==> config.mk <==
export PLATFORM = ihp-sg13g2
export DESIGN_NAME = tmds_decoder
export DESIGN_NICKNAME = d
export VERILOG_FILES = /design/src/rtl/tmds_pkg.sv /design/src/rtl/tmds_symbol_decode.sv /design/src/rtl/tmds_decoder.sv
export SDC_FILE = /design/constraint.sdc
export NUM_CORES = 1
export LEC_CHECK = 0
export ABC_AREA = 1
export BUFFER_PORTS_ARGS = -buffer_cell sg13g2_buf_4
export CAP_MARGIN = 10
export CORE_ASPECT_RATIO = 1.4
export CORE_MARGIN = 20
export CORE_UTILIZATION = 34
export DETAILED_ROUTE_END_ITERATION = 8
export PLACE_DENSITY = 0.63
export REMOVE_ABC_BUFFERS = 1
export SYNTH_ARGS = -nofsm -noshare
export SYNTH_HDL_FRONTEND = slang
export SYNTH_SLANG_ARGS = --single-unit
==> constraint.sdc <==
create_clock -name clk_in -period 1.7 [get_ports clk_in]
set_input_delay 0.34 -clock clk_in [delete_from_list [all_inputs] [get_ports clk_in]]
set_output_delay 0.34 -clock clk_in [all_outputs]
set_load 0.05 [all_outputs]
==> src/rtl/tmds_pkg.sv <==
// Shared TMDS receive definitions: control tokens, alignment FSM states and offset width.
package tmds_pkg;

  localparam int                  OFFSET_W   = 4;
  localparam logic [OFFSET_W-1:0] OFFSET_MAX = 4'd9;

  localparam logic [9:0] TOKEN_C00 = 10'b1101010100;
  localparam logic [9:0] TOKEN_C01 = 10'b0010101011;
  localparam logic [9:0] TOKEN_C10 = 10'b0101010100;
  localparam logic [9:0] TOKEN_C11 = 10'b1010101011;

  typedef enum logic [1:0] {
    SEARCH = 2'd0,
    VERIFY = 2'd1,
    LOCKED = 2'd2
  } align_state_t;

  // Undo the optional inversion (bit9), then the XOR/XNOR chain selected by bit8.
  function automatic logic [7:0] tmds_data_decode(input logic [9:0] sym);
    logic [7:0] q;
    logic [7:0] d;
    q    = sym[9] ? ~sym[7:0] : sym[7:0];
    d    = 8'h00;
    d[0] = q[0];
    for (int i = 1; i < 8; i++) begin
      d[i] = sym[8] ? (q[i] ^ q[i-1]) : ~(q[i] ^ q[i-1]);
    end
    return d;
  endfunction

endpackage

==> src/rtl/tmds_symbol_decode.sv <==
// Combinational 10b symbol classifier: control token detection plus 10b->8b data decode.
module tmds_symbol_decode
  import tmds_pkg::*;
(
  input  logic [9:0] i_sym,
  output logic       o_is_token,
  output logic [1:0] o_ctrl,
  output logic [7:0] o_data
);

  // Token match; the data path is always computed and ignored by the caller on tokens.
  always_comb begin
    o_is_token = 1'b0;
    o_ctrl     = 2'b00;
    o_data     = tmds_data_decode(i_sym);
    case (i_sym)
      TOKEN_C00: begin
        o_is_token = 1'b1;
        o_ctrl     = 2'b00;
      end
      TOKEN_C01: begin
        o_is_token = 1'b1;
        o_ctrl     = 2'b01;
      end
      TOKEN_C10: begin
        o_is_token = 1'b1;
        o_ctrl     = 2'b10;
      end
      TOKEN_C11: begin
        o_is_token = 1'b1;
        o_ctrl     = 2'b11;
      end
      default: begin
        o_is_token = 1'b0;
        o_ctrl     = 2'b00;
      end
    endcase
  end

endmodule

==> src/rtl/tmds_decoder.sv <==
// TMDS channel decoder with bit-slip word alignment (SEARCH/VERIFY/LOCKED).
// Optional statistics outputs are enabled by defining TMDS_DECODER_STATS_EN.
module tmds_decoder
  import tmds_pkg::*;
#(
  parameter int TOKEN_RUN     = 8,
  parameter int SEARCH_WINDOW = 2048,
  parameter int LOSS_WINDOW   = 4096
) (
  input  logic                clk_in,
  input  logic                rst_in,
  input  logic [9:0]          tmds_in,
  output logic [7:0]          data_out,
  output logic [1:0]          control_out,
  output logic                ve_out,
  output logic                locked_out,
  output logic [OFFSET_W-1:0] offset_out
`ifdef TMDS_DECODER_STATS_EN
  ,
  output logic [7:0]          slip_count_out,
  output logic [7:0]          loss_count_out
`endif
);

  localparam int SRCH_W = (SEARCH_WINDOW > 1) ? $clog2(SEARCH_WINDOW) : 1;
  localparam int LOSS_W = (LOSS_WINDOW > 1) ? $clog2(LOSS_WINDOW) : 1;
  localparam int RUN_W  = $clog2(TOKEN_RUN + 1);

  localparam logic [SRCH_W-1:0] SRCH_LAST = SRCH_W'(SEARCH_WINDOW - 1);
  localparam logic [LOSS_W-1:0] LOSS_LAST = LOSS_W'(LOSS_WINDOW - 1);
  localparam logic [RUN_W-1:0]  RUN_LAST  = RUN_W'(TOKEN_RUN - 1);
  localparam logic [RUN_W-1:0]  RUN_FULL  = RUN_W'(TOKEN_RUN);

  logic [9:0]          r_prev_word;
  logic [18:0]         w_window;
  logic [9:0]          w_sym;
  logic                w_is_token;
  logic [1:0]          w_tok_ctrl;
  logic [7:0]          w_dec_data;

  align_state_t        r_state;
  align_state_t        w_state_nxt;
  logic [OFFSET_W-1:0] r_offset;
  logic [OFFSET_W-1:0] w_offset_nxt;
  logic [SRCH_W-1:0]   r_srch_cnt;
  logic [SRCH_W-1:0]   w_srch_cnt_nxt;
  logic [RUN_W-1:0]    r_run_cnt;
  logic [RUN_W-1:0]    w_run_cnt_nxt;
  logic [RUN_W-1:0]    w_run_inc;
  logic [LOSS_W-1:0]   r_loss_cnt;
  logic [LOSS_W-1:0]   w_loss_cnt_nxt;
  logic                w_qualify;
  logic                w_locked_nxt;

  logic [7:0]          r_data;
  logic [1:0]          r_ctrl;
  logic                r_ve;
  logic                r_locked;

  // Offset 9 reaches window bit 18, so the top bit of the 20-bit window is never selectable.
  assign w_window = {tmds_in[8:0], r_prev_word};

  // Barrel select of the symbol at the current bit offset.
  always_comb begin
    w_sym = w_window[9:0];
    case (r_offset)
      4'd0:    w_sym = w_window[9:0];
      4'd1:    w_sym = w_window[10:1];
      4'd2:    w_sym = w_window[11:2];
      4'd3:    w_sym = w_window[12:3];
      4'd4:    w_sym = w_window[13:4];
      4'd5:    w_sym = w_window[14:5];
      4'd6:    w_sym = w_window[15:6];
      4'd7:    w_sym = w_window[16:7];
      4'd8:    w_sym = w_window[17:8];
      4'd9:    w_sym = w_window[18:9];
      default: w_sym = w_window[9:0];
    endcase
  end

  tmds_symbol_decode u_symbol_decode (
    .i_sym      (w_sym),
    .o_is_token (w_is_token),
    .o_ctrl     (w_tok_ctrl),
    .o_data     (w_dec_data)
  );

  assign w_run_inc = (r_run_cnt == RUN_FULL) ? RUN_FULL : (r_run_cnt + RUN_W'(1));
  assign w_qualify = w_is_token && (w_run_inc == RUN_FULL);

  // Alignment FSM next state and counter updates.
  always_comb begin
    w_state_nxt    = r_state;
    w_offset_nxt   = r_offset;
    w_srch_cnt_nxt = r_srch_cnt;
    w_run_cnt_nxt  = r_run_cnt;
    w_loss_cnt_nxt = r_loss_cnt;
    case (r_state)
      SEARCH: begin
        w_run_cnt_nxt  = '0;
        w_loss_cnt_nxt = '0;
        // Slip wins over a coincident token; that token is discarded, not carried over.
        if (r_srch_cnt == SRCH_LAST) begin
          w_srch_cnt_nxt = '0;
          w_offset_nxt   = (r_offset == OFFSET_MAX) ? '0 : (r_offset + OFFSET_W'(1));
        end else if (w_is_token) begin
          w_srch_cnt_nxt = '0;
          w_run_cnt_nxt  = RUN_W'(1);
          w_state_nxt    = (RUN_LAST == '0) ? LOCKED : VERIFY;
        end else begin
          w_srch_cnt_nxt = r_srch_cnt + SRCH_W'(1);
        end
      end
      VERIFY: begin
        if (!w_is_token) begin
          w_state_nxt    = SEARCH;
          w_run_cnt_nxt  = '0;
          w_srch_cnt_nxt = '0;
        end else if (r_run_cnt == RUN_LAST) begin
          w_state_nxt    = LOCKED;
          w_run_cnt_nxt  = RUN_FULL;
          w_loss_cnt_nxt = '0;
        end else begin
          w_run_cnt_nxt  = r_run_cnt + RUN_W'(1);
        end
      end
      LOCKED: begin
        if (w_is_token) begin
          w_run_cnt_nxt = w_run_inc;
        end else begin
          w_run_cnt_nxt = '0;
        end
        if (w_qualify) begin
          w_loss_cnt_nxt = '0;
        end else if (r_loss_cnt == LOSS_LAST) begin
          w_state_nxt    = SEARCH;
          w_loss_cnt_nxt = '0;
          w_run_cnt_nxt  = '0;
          w_srch_cnt_nxt = '0;
        end else begin
          w_loss_cnt_nxt = r_loss_cnt + LOSS_W'(1);
        end
      end
      default: begin
        w_state_nxt    = SEARCH;
        w_srch_cnt_nxt = '0;
        w_run_cnt_nxt  = '0;
        w_loss_cnt_nxt = '0;
      end
    endcase
  end

  assign w_locked_nxt = (w_state_nxt == LOCKED);

  // FSM state, alignment counters and previous-word delay.
  always_ff @(posedge clk_in or posedge rst_in) begin
    if (rst_in) begin
      r_state     <= SEARCH;
      r_offset    <= '0;
      r_srch_cnt  <= '0;
      r_run_cnt   <= '0;
      r_loss_cnt  <= '0;
      r_prev_word <= 10'h000;
    end else begin
      r_state     <= w_state_nxt;
      r_offset    <= w_offset_nxt;
      r_srch_cnt  <= w_srch_cnt_nxt;
      r_run_cnt   <= w_run_cnt_nxt;
      r_loss_cnt  <= w_loss_cnt_nxt;
      r_prev_word <= tmds_in;
    end
  end

  // Decoded outputs, forced to zero whenever alignment is not held.
  always_ff @(posedge clk_in or posedge rst_in) begin
    if (rst_in) begin
      r_locked <= 1'b0;
      r_data   <= 8'h00;
      r_ctrl   <= 2'b00;
      r_ve     <= 1'b0;
    end else begin
      r_locked <= w_locked_nxt;
      if (!w_locked_nxt) begin
        r_data <= 8'h00;
        r_ctrl <= 2'b00;
        r_ve   <= 1'b0;
      end else if (w_is_token) begin
        r_data <= 8'h00;
        r_ctrl <= w_tok_ctrl;
        r_ve   <= 1'b0;
      end else begin
        r_data <= w_dec_data;
        r_ve   <= 1'b1;
      end
    end
  end

  assign data_out    = r_data;
  assign control_out = r_ctrl;
  assign ve_out      = r_ve;
  assign locked_out  = r_locked;
  assign offset_out  = r_offset;

`ifdef TMDS_DECODER_STATS_EN
  logic       w_slip;
  logic       w_drop;
  logic [7:0] r_slip_cnt;
  logic [7:0] r_drop_cnt;

  assign w_slip = (r_state == SEARCH) && (r_srch_cnt == SRCH_LAST);
  assign w_drop = (r_state == LOCKED) && (w_state_nxt == SEARCH);

  // Saturating slip and lock-loss event counters.
  always_ff @(posedge clk_in or posedge rst_in) begin
    if (rst_in) begin
      r_slip_cnt <= 8'h00;
      r_drop_cnt <= 8'h00;
    end else begin
      if (w_slip && (r_slip_cnt != 8'hFF)) begin
        r_slip_cnt <= r_slip_cnt + 8'd1;
      end
      if (w_drop && (r_drop_cnt != 8'hFF)) begin
        r_drop_cnt <= r_drop_cnt + 8'd1;
      end
    end
  end

  assign slip_count_out = r_slip_cnt;
  assign loss_count_out = r_drop_cnt;
`endif

endmodule

## Word level (Yosys, flattened, before mapping)

Cells that the tools add are included.

| word-level totals | value |
|---|---|
| logic and storage cells | 107 |
| output and inout bits | 16 |
| bits of input ports | 12 |
| bits in registers | 55 |

| cells by class | value |
|---|---|
| mux-type cells | 45 |
| eq/ne operators | 27 |
| add/sub/neg operators | 4 |
| reduce and logical (&&, ||, !) cells | 6 |
| bitwise gates (word level) | 15 |

Operators by type and width:

| cell | number |
|---|---|
| 10-bit case mux with 9 select lines | 1 |
| 11-bit 2-to-1 mux | 5 |
| 12-bit 2-to-1 mux | 4 |
| 11-bit case mux with 3 select lines | 1 |
| 4-bit 2-to-1 mux | 7 |
| 8-bit 2-to-1 mux | 3 |
| 12-bit case mux with 2 select lines | 1 |
| 10-bit equality test, second input constant | 2 |
| 4-bit by 3-bit equality test with 1-bit output, second input constant | 5 |
| 4-bit equality test, second input constant | 4 |
| 2-bit 2-to-1 mux | 8 |
| 12-bit by 1-bit adder with 12-bit output, second input constant | 1 |
| 12-bit equality test, second input constant | 1 |
| 1-bit 2-to-1 mux | 12 |
| 2-bit != test, second input constant | 6 |
| 2-bit case mux with 3 select lines | 2 |
| 4-bit case mux with 3 select lines | 1 |
| 11-bit by 1-bit adder with 11-bit output, second input constant | 1 |
| 11-bit equality test, second input constant | 1 |
| 10-bit by 8-bit equality test with 1-bit output, second input constant | 1 |
| 10-bit by 9-bit equality test with 1-bit output, second input constant | 1 |
| 4-bit by 1-bit adder with 4-bit output, second input constant | 2 |
| 4-bit by 2-bit equality test with 1-bit output, second input constant | 2 |
| 8-bit inverter | 1 |
| other kinds (10) | 24 |

## Depth between registers and ports, before layout

Gate-level depths: netlist of run 1.

| depth | value |
|---|---|
| word-level depth | 10 |
| mapped depth | 22 |
| mapped depth without buffers | 19 |

## Cells and area by module

Synthesis of run 1 repeated with hierarchy kept, for this count alone.

| second synthesis, totals | value |
|---|---|
| cell total of the unflattened synthesis | 411 |
| area, all modules | 5743.4 um^2 |

Modules (own cells, without submodules):

| module | area each (um^2) | sequential area each (um^2) | instances | cells each |
|---|---|---|---|---|
| tmds_decoder | 5353.3 | 2645.4 | 1 | 374 |
| tmds_symbol_decode | 390.1 | 0.0 | 1 | 37 |

## Worst setup path before layout of run 1

OpenSTA, ideal clock, no wires.

| timing path | value |
|---|---|
| path kind | flip-flop to flip-flop |
| start point | register r_offset[2], in the netlist offset_out[2] |
| end point | register r_data[0], in the netlist data_out[0] |
| stages on the path, launching flop included | 18 |
| setup slack | -195 ps |
| library setup time | 125 ps |
| arrival time | 1770 ps |
| path buffers | 3 |
| period minus slack after synthesis | 1895 ps |
| required time | 1575 ps |
| path through | dfrbpq_1 buf_8 inv_2 nor2_1 buf_4 buf_4 nand3_1 nand3_1 nor2_1 nand2_1 nand2_1 nor2_1 nand3_1 nand2_2 nand4_1 nand2_2 nand2_2 nor2_2 |

| on the way | value |
|---|---|
| word-level cells in the longest chain between the ends | 10 |
| elaborated cells between the ends (all ways) | 27 |
| classes of those cells | 14 x eq/ne; 10 x mux; 1 x bitwise; 2 x reduce/logical |

RTL lines:

| item | line | source |
|---|---|---|
| start: declaration | tmds_decoder.sv:43 | `logic [OFFSET_W-1:0] r_offset;` |
| start signal: assignment | tmds_decoder.sv:166 | `r_offset <= w_offset_nxt;` |
| 4-bit equality test, or another cell as far along | tmds_decoder.sv:66 | `case (r_offset)` |
| 10-bit case mux with 9 select lines * | tmds_decoder.sv:66 |  |
| 10-bit equality test, or another cell as far along | tmds_symbol_decode.sv:16 | `case (i_sym)` |
| 4-bit OR reduction (no source line) | - |  |
| 1-bit 2-to-1 mux | tmds_symbol_decode.sv:16 |  |
| 2-bit 2-to-1 mux or 1-bit logical AND (tied branches) | tmds_decoder.sv:106, tmds_decoder.sv:89 |  |
| 2-bit 2-to-1 mux, on equally long branches | tmds_decoder.sv:103, tmds_decoder.sv:133 |  |
| 2-bit case mux with 3 select lines | tmds_decoder.sv:98 | `case (r_state)` |
| 2-bit equality test | tmds_decoder.sv:153 | `assign w_locked_nxt = (w_state_nxt == LOCKED);` |
| 8-bit 2-to-1 mux * | tmds_decoder.sv:183 | `if (!w_locked_nxt) begin` |
| end signal: assignment | tmds_decoder.sv:192 | `r_data <= w_dec_data;` |
| end: declaration | tmds_decoder.sv:55 | `logic [7:0] r_data;` |

Every way passes the cells marked *; elsewhere a longest branch is shown, timed or not.
A chain may end at the register's enable or synchronous reset.

## Final worst setup path of run 1

| timing path | value |
|---|---|
| start point | register r_offset[1], in the netlist offset_out[1] |
| end point | register r_loss_cnt[3] |

| on the way | value |
|---|---|
| word-level cells in the longest chain between the ends | 8 |
| elaborated cells between the ends (all ways) | 21 |
| classes of those cells | 14 x eq/ne; 4 x mux; 3 x reduce/logical |

RTL lines:

| item | line | source |
|---|---|---|
| 4-bit equality test, or another cell as far along | tmds_decoder.sv:66 |  |
| 10-bit case mux with 9 select lines * | tmds_decoder.sv:66 |  |
| 10-bit equality test, or another cell as far along | tmds_symbol_decode.sv:16 |  |
| 4-bit OR reduction (no source line) * | - |  |
| 1-bit 2-to-1 mux * | tmds_symbol_decode.sv:16 |  |
| 1-bit logical AND | tmds_decoder.sv:89 | `assign w_qualify = w_is_token && (w_run_inc == RUN_FULL);` |
| 12-bit 2-to-1 mux | tmds_decoder.sv:133 | `if (w_qualify) begin` |
| 12-bit case mux with 2 select lines | tmds_decoder.sv:98 |  |
| end signal: assignment | tmds_decoder.sv:169 | `r_loss_cnt <= w_loss_cnt_nxt;` |
| end: declaration | tmds_decoder.sv:50 | `logic [LOSS_W-1:0] r_loss_cnt;` |

Marked as above.

==> run metrics, run 1 <==
sequential-to-total area share from yosys stat 0.397; Metal4 wire len 1070 µm; I/O Pins 28; placed cell count 662; register clock-pin slew on the reported worst setup and hold paths approximately 30 ps; most used cell along the critical path nand2_2; ratio of cells with drive above 1 in the final layout 0.211; Synth top cells by count 129 x nand2_1, 69 x nor2_1, 59 x inv_1, 55 x nand3_1, 54 x dfrbpq_1; die area 0.0326 mm²; PwrDens between 300 and 400 mW/mm²; Final Instance Count excl. Fillers approximately 700; RSZ-0062 raised after global routing yes; critical path's slowest cell dfrbpq_2; worst skew pair latency 180 ps; Initial Utilization 0.347; MaxCap Viol Count 0; top cells by area, synth dfrbpq_1 40%, nand2_1 14%, nor2_1 7.5%; max-fanout violation count 0; Fin. Hold Viols 0; GP Congestion 0.484; vias ~3900; CTS Buffer Depth 2; vias in the first global route 3789; initial antenna violation count 0; routed len/inst 21.0 µm; tap cell count 0; slowest stage delay, CP 250 ps; die width about 160 µm; Required @ worst endpoint 1760 ps; Leak Pwr 0.705 µW; cell taking the most area after synthesis dfrbpq_1; VDD IR max 4.53 mV; most frequent cell after synthesis nand2_1; final setup margin -150 ps; WL final 14600 µm; register area 0.00265 mm²; max-slew violation count 0; CTS Buf Count 9; Synth warnings 1; area of the multi-input gates 0.00350 mm²; failing checks negative setup slack; crit path cell chain nor2_2, buf_8, buf_2, buf_1, nand3_1, nand3_1, nor2_1, nand2_2, inv_1, nand2_1, nor2_2, nand2_2, nand2_2, buf_2, nand3_1, nand2_2, inv_2, nor2_2, nor3_1; critical-path maximum fanout 7; synthesized area between 0.006 and 0.007 mm²; post-synthesis sequential element count 54; share of the synthesized area in the top cell type 0.397; core box area 0.0192 mm²; final period utilization 1.09; DR iter-0 viols 262; All-Layer GR Usage 0.0627; fmax roughly 0.54 GHz; critical path class flop to flop; Clock Sinks 54; Hold WC Path Type input pin to flop; Metal3 Routed Length 5290 µm; startpoint class of the critical path flop; DP HPWL around 11000 µm; row cnt 43; Clock Tree Root buf_8; clk_skew 5.27 ps; endpoints failing setup 36; Distinct cells, synth 28; # DRC 0; die height ~200 µm; Layout area overhead 27.7%; DRT antenna net count 0; syn avg cell area 12.6 µm²; Synth Instances between 500 and 600; max_slew headroom 0.874; Layout fillers about 1200; nets 710; Via density 5.63; status finished with violations; largest net degree at the start of global routing 9; CTS tree built; H-Tree Depth 3; first-pass GRT wire length 23100 µm; Slew @ Worst Pin 317 ps; total global routing overflow 0; wire length on Metal2 8270 µm; prevailing post-synth register cell dfrbpq_1; Final min period 1850 ps; Port Buffer Count 27; Arrival @ worst endpoint 1910 ps; n_diodes 0; Pre-antenna DRT Iters 4; Final Total Pwr between 2000 and 3000 µW; Setup crit end kind flop
## cells by family after synthesis
kind of cell / after synthesis / share of synthesized area
xor+xnor: 18 / 0.0392
buf+inv: 83 / 0.0918
simple gates: 339 / 0.422
compound gates: 35 / 0.0496
flops: 54 / 0.397
## layer usage
metal | share of wire | global-route usage
Metal2 | 0.57 | 0.173
Metal3 | 0.36 | 0.0837
Metal4 | 0.073 | 0.00372
Metal5 | 0 | 0
## cell usage in the layout, fill, tap and decap left out, types with 17 or more instances in the layout
cell / n
buf_1: 111
buf_8: 21
inv_1: 57
dfrbpq_1: 50
nand2_1: 115
nand3_1: 55
buf_4: 33
a21oi_1: 17
nor2_2: 27
nand2_2: 25
nor2_1: 64
buf_2: 22
## worst paths after layout
path,endpoint,start,cells after the start,slack (ps)
setup / recovery,r_loss_cnt[3],offset_out[1],19,-150
hold / removal,r_prev_word[9],tmds_in[9],1,250
setup reg to reg,r_loss_cnt[3],offset_out[1],19,-150
hold reg to reg,r_srch_cnt[9],r_srch_cnt[9],2,290
max in group asynchronous,r_prev_word[0],rst_in,3,840
min in group asynchronous,r_srch_cnt[6],rst_in,2,560
## flip-flops by register name (all words and copies together), names as in the netlist
signal       flops
r_srch_cnt      11
data_out         8
ve_out           1
offset_out       4
r_prev_word     10
r_state          1
r_loss_cnt      12
locked_out       1
control_out      2
r_run_cnt        4
## per-stage QoR
stage	worst slack (ps)	utilization	hold WS, ps	TNS [ps]	instance area [µm²]
floorplan	-468	-	260	-15860	6400
global placement	-160	0.408	274	-4710	7840
detailed placement	-241	0.408	281	-7150	7840
CTS	-55.5	0.436	229	-1180	8370
global route	-303	0.443	218	-10340	8510
finish	-150	0.443	246	-3770	8510
## worst max-delay path: cells and delay by family (launching register included)
| kind | cells | cell delay [ps] |
|---|---|---|
| and+or+nand+nor | 13 | 1010 |
| DFF | 1 | 250 |
| buffers and inverters | 6 | 470 |
## final cells by class
class                           count  share of cell area
Inverter                           63              0.0424
Timing Repair Buffer              178               0.208
Multi-Input combinational cell    392               0.412
Clock buffer                        9              0.0250
Sequential cell                    54               0.312
Clock inverter                      2             0.00128
## power breakdown
part | internal [µW] | total, µW | switching, µW
clock | 393 | 712 | 318
combinational | 88.4 | 217 | 128
sequential | 1730 | 1740 | 18.4
## timing repair
item                       4_1_cts  5_1_grt
resized for setup               29       22
setup buffers                   21        5
hold buffers                     0        0
setup endpoints to repair       40       44
pin swaps                       17        6
No activity file was read; power rests on OpenSTA's default activity.
==> run 2, diff against run 1 <==
--- a/config.mk
+++ b/config.mk
@@ -15,2 +15,3 @@
 export PLACE_DENSITY = 0.63
+export RECOVER_POWER = 50
 export REMOVE_ABC_BUFFERS = 1
--- a/constraint.sdc
+++ b/constraint.sdc
@@ -3,2 +3,2 @@
 set_output_delay 0.34 -clock clk_in [all_outputs]
-set_load 0.05 [all_outputs]
+set_load 0.005 [all_outputs]
==> run 2 against run 1 <==
- the run still ends with negative setup slack unresolved
- largest power group unchanged
- maximum frequency is 0.25% lower
- clock power about the same
- largest cell class unchanged
- non-clock buffer count is the same
- setup slack worse by 4.7 ps
==> run metrics, run 2 (synthesis results as in run 1) <==
WL final 14700 µm (was 14600 µm); status finished with violations (unchanged); H-Tree Depth 3 (unchanged); # DRC 0 (unchanged); DRT antenna net count 0 (unchanged); Layout area overhead 26.8% (was 27.7%); critical-path maximum fanout 7 (unchanged); final setup margin -154 ps (was -150 ps); max_slew headroom 0.876 (was 0.874); CTS Buf Count 9 (unchanged); row cnt 43 (unchanged); max-slew violation count 0 (unchanged); Final Util 0.440 (was 0.443); CTS Hold Bufs 0 (unchanged); clk_skew 5.27 ps (about the same); Setup crit end kind flop (unchanged); Seq pwr share 0.667 (was 0.653); Arrival @ worst endpoint 1910 ps (about the same); largest reg by FF count r_loss_cnt (unchanged); max reg flops 12 (unchanged); critical path's slowest cell dfrbpq_2 (unchanged); sw frac 0.160 (was 0.174); WHS 288 ps (was 246 ps); die height 206 µm (unchanged); slowest stage delay, CP 250 ps (about the same); Clock Sinks 54 (unchanged); Required @ worst endpoint 1760 ps (about the same); die area 0.0326 mm² (unchanged); PwrDens 309 mW/mm² (was 314 mW/mm²); commonest non-fill, non-tap cells in the layout 119 x buf_1, 115 x nand2_1, 64 x nor2_1 (was 115 x nand2_1, 111 x buf_1, 64 x nor2_1); All-Layer GR Usage 0.0627 (unchanged); GP Congestion 0.484 (unchanged); endpoints failing setup 36 (unchanged); total global routing overflow 0 (unchanged); fmax 0.539 GHz (was 0.541 GHz); Comb pwr share 0.060 (was 0.081); startpoint class of the critical path flop (unchanged); MaxCap Viol Count 0 (unchanged); vias in the first global route 3789 (unchanged); worst skew pair latency 180 ps (about the same); first-pass GRT wire length 23100 µm (unchanged); area post-placement 0.00784 mm² (unchanged); Clock Tree Root buf_8 (unchanged); RSZ-0062 raised after global routing yes (unchanged); n_diodes 0 (unchanged); switching power 417 µW (was 464 µW); ratio of cells with drive above 1 in the final layout 0.176 (was 0.211); Fin. Hold Viols 0 (unchanged); I/O Pins 28 (unchanged); placed cell count 662 (unchanged); Port Buffer Count 27 (unchanged); crit path buf inv count 6 (unchanged); DR iter-0 viols 259 (was 262); initial antenna violation count 0 (unchanged); core box area 0.0192 mm² (unchanged); failing checks negative setup slack (unchanged); CP top delay family simple AND/OR/NAND/NOR gates (unchanged); Final min period 1850 ps (about the same); max-fanout violation count 0 (unchanged); largest net degree at the start of global routing 9 (unchanged); most common cell after layout, fill and taps aside buf_1 (was nand2_1); critical path class flop to flop (unchanged); Internal Pwr Total 2190 µW (was 2210 µW); Via density 5.61 (was 5.63); Hold WC Path Type flop to flop (was input pin to flop); vias 3918 (was 3931); most used cell along the critical path nand2_2 (unchanged); Slew @ Worst Pin 311 ps (was 317 ps); Pre-antenna DRT Iters 4 (unchanged); CTS tree built (unchanged); Leak Pwr 0.704 µW (was 0.705 µW); CTS Buffer Depth 2 (unchanged); Final Instance Count excl. Fillers 698 (unchanged); final period utilization 1.09 (about the same); register clock-pin slew on the reported worst setup and hold paths 30 ps (about the same); Final Instance Area 0.00845 mm² (was 0.00851 mm²); power share of the clock group 0.273 (was 0.266); DP HPWL 11400 µm (unchanged); Largest regs r_loss_cnt x12, r_srch_cnt x11, r_prev_word x10 (unchanged); die width 158 µm (unchanged); routed len/inst 21.0 µm (about the same); VDD IR max 4.65 mV (was 4.53 mV); tap cell count 0 (unchanged); crit path cell chain nor2_2, buf_8, buf_2, buf_1, nand3_1, nand3_1, nor2_1, nand2_2, inv_1, nand2_1, nor2_2, nand2_2, nand2_2, buf_2, nand3_1, nand2_2, inv_2, nor2_2, nor3_1 (unchanged); Final Total Pwr 2610 µW (was 2670 µW); nets 710 (unchanged); Initial Utilization 0.347 (unchanged)
-- run 2: changes by cell type in the layout (fill, tap and decap cells not counted) --
cell and change:
buf_1 +8, buf_2 -1, buf_4 -22, buf_8 -1, dlygate4sd2_1 +16
-- run 2: worst register-to-register path, delay by kind of cell (launching register included) --
family / cells / stage delay, ps
DFF: 1 / 250
buffers and inverters: 6 / 460
and+or+nand+nor: 13 / 1020
-- run 2: power by group through the flow --
stage / clock network, µW / registers, µW / logic [µW]
2_1_floorplan: 0 / 1750 / 70.7
3_3_place_gp: 0 / 1760 / 166
3_5_place_dp: 0 / 1760 / 168
4_1_cts: 736 / 1740 / 171
5_1_grt: 787 / 1740 / 174
6_report: 712 / 1740 / 157
-- run 2: repair_timing --
item,CTS,global route
setup buffers,21,5
endpoints found under the setup margin,40,44
cloned,0,0
pin swaps,17,6
resized for setup,29,22
-- run 2: cell type report --
class / instances / area, µm²
Clock inverter: 2 / 10.9
Timing Repair Buffer: 178 / 1710
Multi-Input combinational cell: 392 / 3500
Sequential cell: 54 / 2650
Inverter: 63 / 361
Clock buffer: 9 / 212
Fill cell: 1255 / 10700
-- run 2: path summary, 6_finish.rpt --
path | startpoint | to | slack (ps) | cells after the start
max | offset_out[1] | r_loss_cnt[3] | -150 | 19
min | r_srch_cnt[9] | r_srch_cnt[9] | 290 | 2
max reg2reg | offset_out[1] | r_loss_cnt[3] | -150 | 19
min reg2reg | r_srch_cnt[9] | r_srch_cnt[9] | 290 | 2
max in group asynchronous | rst_in | ve_out | 500 | 4
min in group asynchronous | rst_in | r_srch_cnt[6] | 670 | 2
-- run 2: routing by layer --
layer,global-route usage,wire [µm]
Metal4,0.00372,1010
Metal2,0.173,8370
Metal3,0.0837,5280
Metal5,0,0
-- run 2: through the flow --
stage	TNS, ps	setup slack [ps]
2_1_floorplan	-9310	-304
3_3_place_gp	-4710	-160
3_5_place_dp	-7150	-241
4_1_cts	-1180	-55.5
5_1_grt	-10630	-310
6_report	-3930	-154
==> run 3, diff against run 2 <==
SKIP_CTS_REPAIR_TIMING = 1   (was unset)
==> run 3 against run 2 <==
- the flow still finishes with violations (negative setup slack)
- clock-buffer cell count did not move
- setup slack improved by 12 ps
- wire length fell by 3.4%
- utilization fell by 0.78 points
- non-clock buffer count fell by 16
- sequential cell count did not move
- maximum frequency rose by 0.62%
- via count fell by 3.4%
- critical path depth fell by 3
- clock skew rose by 1.9 ps
- register-to-register slack barely moved
- hold slack got worse by 14 ps
==> run metrics, run 3 (synthesis results as in run 1) <==
I/O Pins 28 (unchanged); FF-to-FF Start offset_out[1] (unchanged); DRT antenna net count 0 (unchanged); first-pass GRT wire length 22300 µm (was 23100 µm); nets 694 (was 710); CTS Buf Count 9 (unchanged); max-slew violation count 0 (unchanged); tap cell count 0 (unchanged); Leak Pwr 0.712 µW (was 0.704 µW); fmax 0.543 GHz (was 0.539 GHz); H-Tree Depth 3 (unchanged); max reg flops 12 (unchanged); worst skew pair latency 180 ps (about the same); endpoints failing setup 35 (was 36); Clock Sinks 54 (unchanged); Slew @ Worst Pin 305 ps (was 311 ps); die width 158 µm (unchanged); All-Layer GR Usage 0.0608 (was 0.0627); vias 3783 (was 3918); Required @ worst endpoint 1760 ps (about the same); startpoint class of the critical path flop (unchanged); Final Total Pwr 2610 µW (about the same); max_slew headroom 0.878 (was 0.876); status finished with violations (unchanged); Hold Crit Start tmds_in[3] (was r_srch_cnt[9]); row cnt 43 (unchanged); critical-path maximum fanout 8 (was 7); Initial Utilization 0.347 (unchanged); critical path class flop to flop (unchanged); die height 206 µm (unchanged); CTS tree built (unchanged); vias in the first global route 3710 (was 3789); DR iter-0 viols 262 (was 259); largest reg by FF count r_loss_cnt (unchanged); final period utilization 1.08 (was 1.09); Setup crit end kind flop (unchanged); DP HPWL 11400 µm (unchanged); final setup margin -143 ps (was -154 ps); Pre-antenna DRT Iters 4 (unchanged); MaxCap Viol Count 0 (unchanged); WL final 14200 µm (was 14700 µm); Via density 5.55 (was 5.61); core box area 0.0192 mm² (unchanged); failing checks negative setup slack (unchanged); Port Buffer Count 27 (unchanged); n_diodes 0 (unchanged); ratio of cells with drive above 1 in the final layout 0.186 (was 0.176); max-fanout violation count 0 (unchanged); commonest non-fill, non-tap cells in the layout 110 x buf_1, 101 x nand2_1, 66 x nor2_1 (was 119 x buf_1, 115 x nand2_1, 64 x nor2_1); Critical path origin offset_out[1] (unchanged); Final min period 1840 ps (was 1850 ps); largest net degree at the start of global routing 9 (unchanged); initial antenna violation count 0 (unchanged); die area 0.0326 mm² (unchanged); register area 0.00265 mm² (unchanged); # DRC 0 (unchanged); GP Congestion 0.484 (unchanged); register clock-pin slew on the reported worst setup and hold paths 30 ps (about the same); total global routing overflow 0 (unchanged); RSZ-0062 raised after global routing yes (unchanged); Largest regs r_loss_cnt x12, r_srch_cnt x11, r_prev_word x10 (unchanged); PwrDens 314 mW/mm² (was 309 mW/mm²); Arrival @ worst endpoint 1900 ps (was 1910 ps); most common cell after layout, fill and taps aside buf_1 (unchanged); Clock Tree Root buf_8 (unchanged); Layout fillers 1257 (was 1255); dpl ws -241 ps (unchanged); routed len/inst 20.8 µm (was 21.0 µm); area of the multi-input gates 0.00355 mm² (was 0.00350 mm²); clk_skew 7.13 ps (was 5.27 ps); CTS Buffer Depth 2 (unchanged); Fin. Hold Viols 0 (unchanged); Hold WC Path Type input pin to flop (was flop to flop); Layout area overhead 24.5% (was 26.8%); VDD IR max 4.67 mV (was 4.65 mV)
==> run 3: changes by cell type in the layout (fill, tap and decap cells not counted), moves of 2 or more <==
cell     previous run  this run
buf_2              21        19
inv_2               7         3
nor2_2             27        25
nand2_2            25        39
inv_4               1         4
buf_1             119       110
nand2_1           115       101
nor2_1             64        66
buf_8              20        15
==> run 3: final cells by class <==
cell class	count	share of cell area
clock buffer	9	0.0256
clock inverter	2	0.00131
inverter	63	0.0446
multi-input combinational	392	0.427
sequential	54	0.320
timing repair buffer	162	0.181
==> run 3: final timing paths <==
kind / to / slack, ps / cells past startpoint
max in group asynchronous: ve_out / 510 / 4
min in group asynchronous: r_srch_cnt[6] / 670 / 2
min: r_prev_word[3] / 270 / 1
min reg2reg: r_loss_cnt[6] / 290 / 2
max: data_out[1] / -140 / 16
max reg2reg: data_out[1] / -140 / 16
==> run 3: per-stage QoR <==
step                      TNS (ps)   util  hold WS (ps)  instances  area, µm²
final                        -3880  0.432           274        682       8300
after global routing        -10170  0.432           250        682       8300
after CTS                    -7720  0.420           229        673       8060
after detailed placement     -7150  0.408           281        662       7840
after global placement       -4710  0.408           274        662       7840
after floorplan              -9310      -           260        509       6400
==> run 3: critical path, cell delays in order (launching register included) <==
cell and delay [ps]:
dfrbpq_2 230, o21ai_1 180, buf_2 140, a21oi_1 80, nor3_1 160, nand2_2 110
inv_1 50, nand2_1 60, nor2_1 90, nand2_2 70, nand2_2 50, nand4_1 120
buf_1 110, nand2_2 40, nand2_2 60, buf_1 80, nor2_2 60
==> run 3: layer usage <==
layer,vias to the layer above,share of wire,GRT usage,wire length (µm)
Metal5,-,0.00049,0,7
Metal4,4,0.059,0.00248,829
Metal3,119,0.36,0.0830,5160
Metal2,1648,0.58,0.166,8160
Metal1,2012,-,-,-
==> run 3: power by group <==
part / internal (µW) / switching [µW] / total (µW)
Clock: 393 / 317 / 711
Sequential: 1720 / 15.8 / 1740
Combinational: 73.5 / 81.2 / 155
Total: 2190 / 414 / 2610
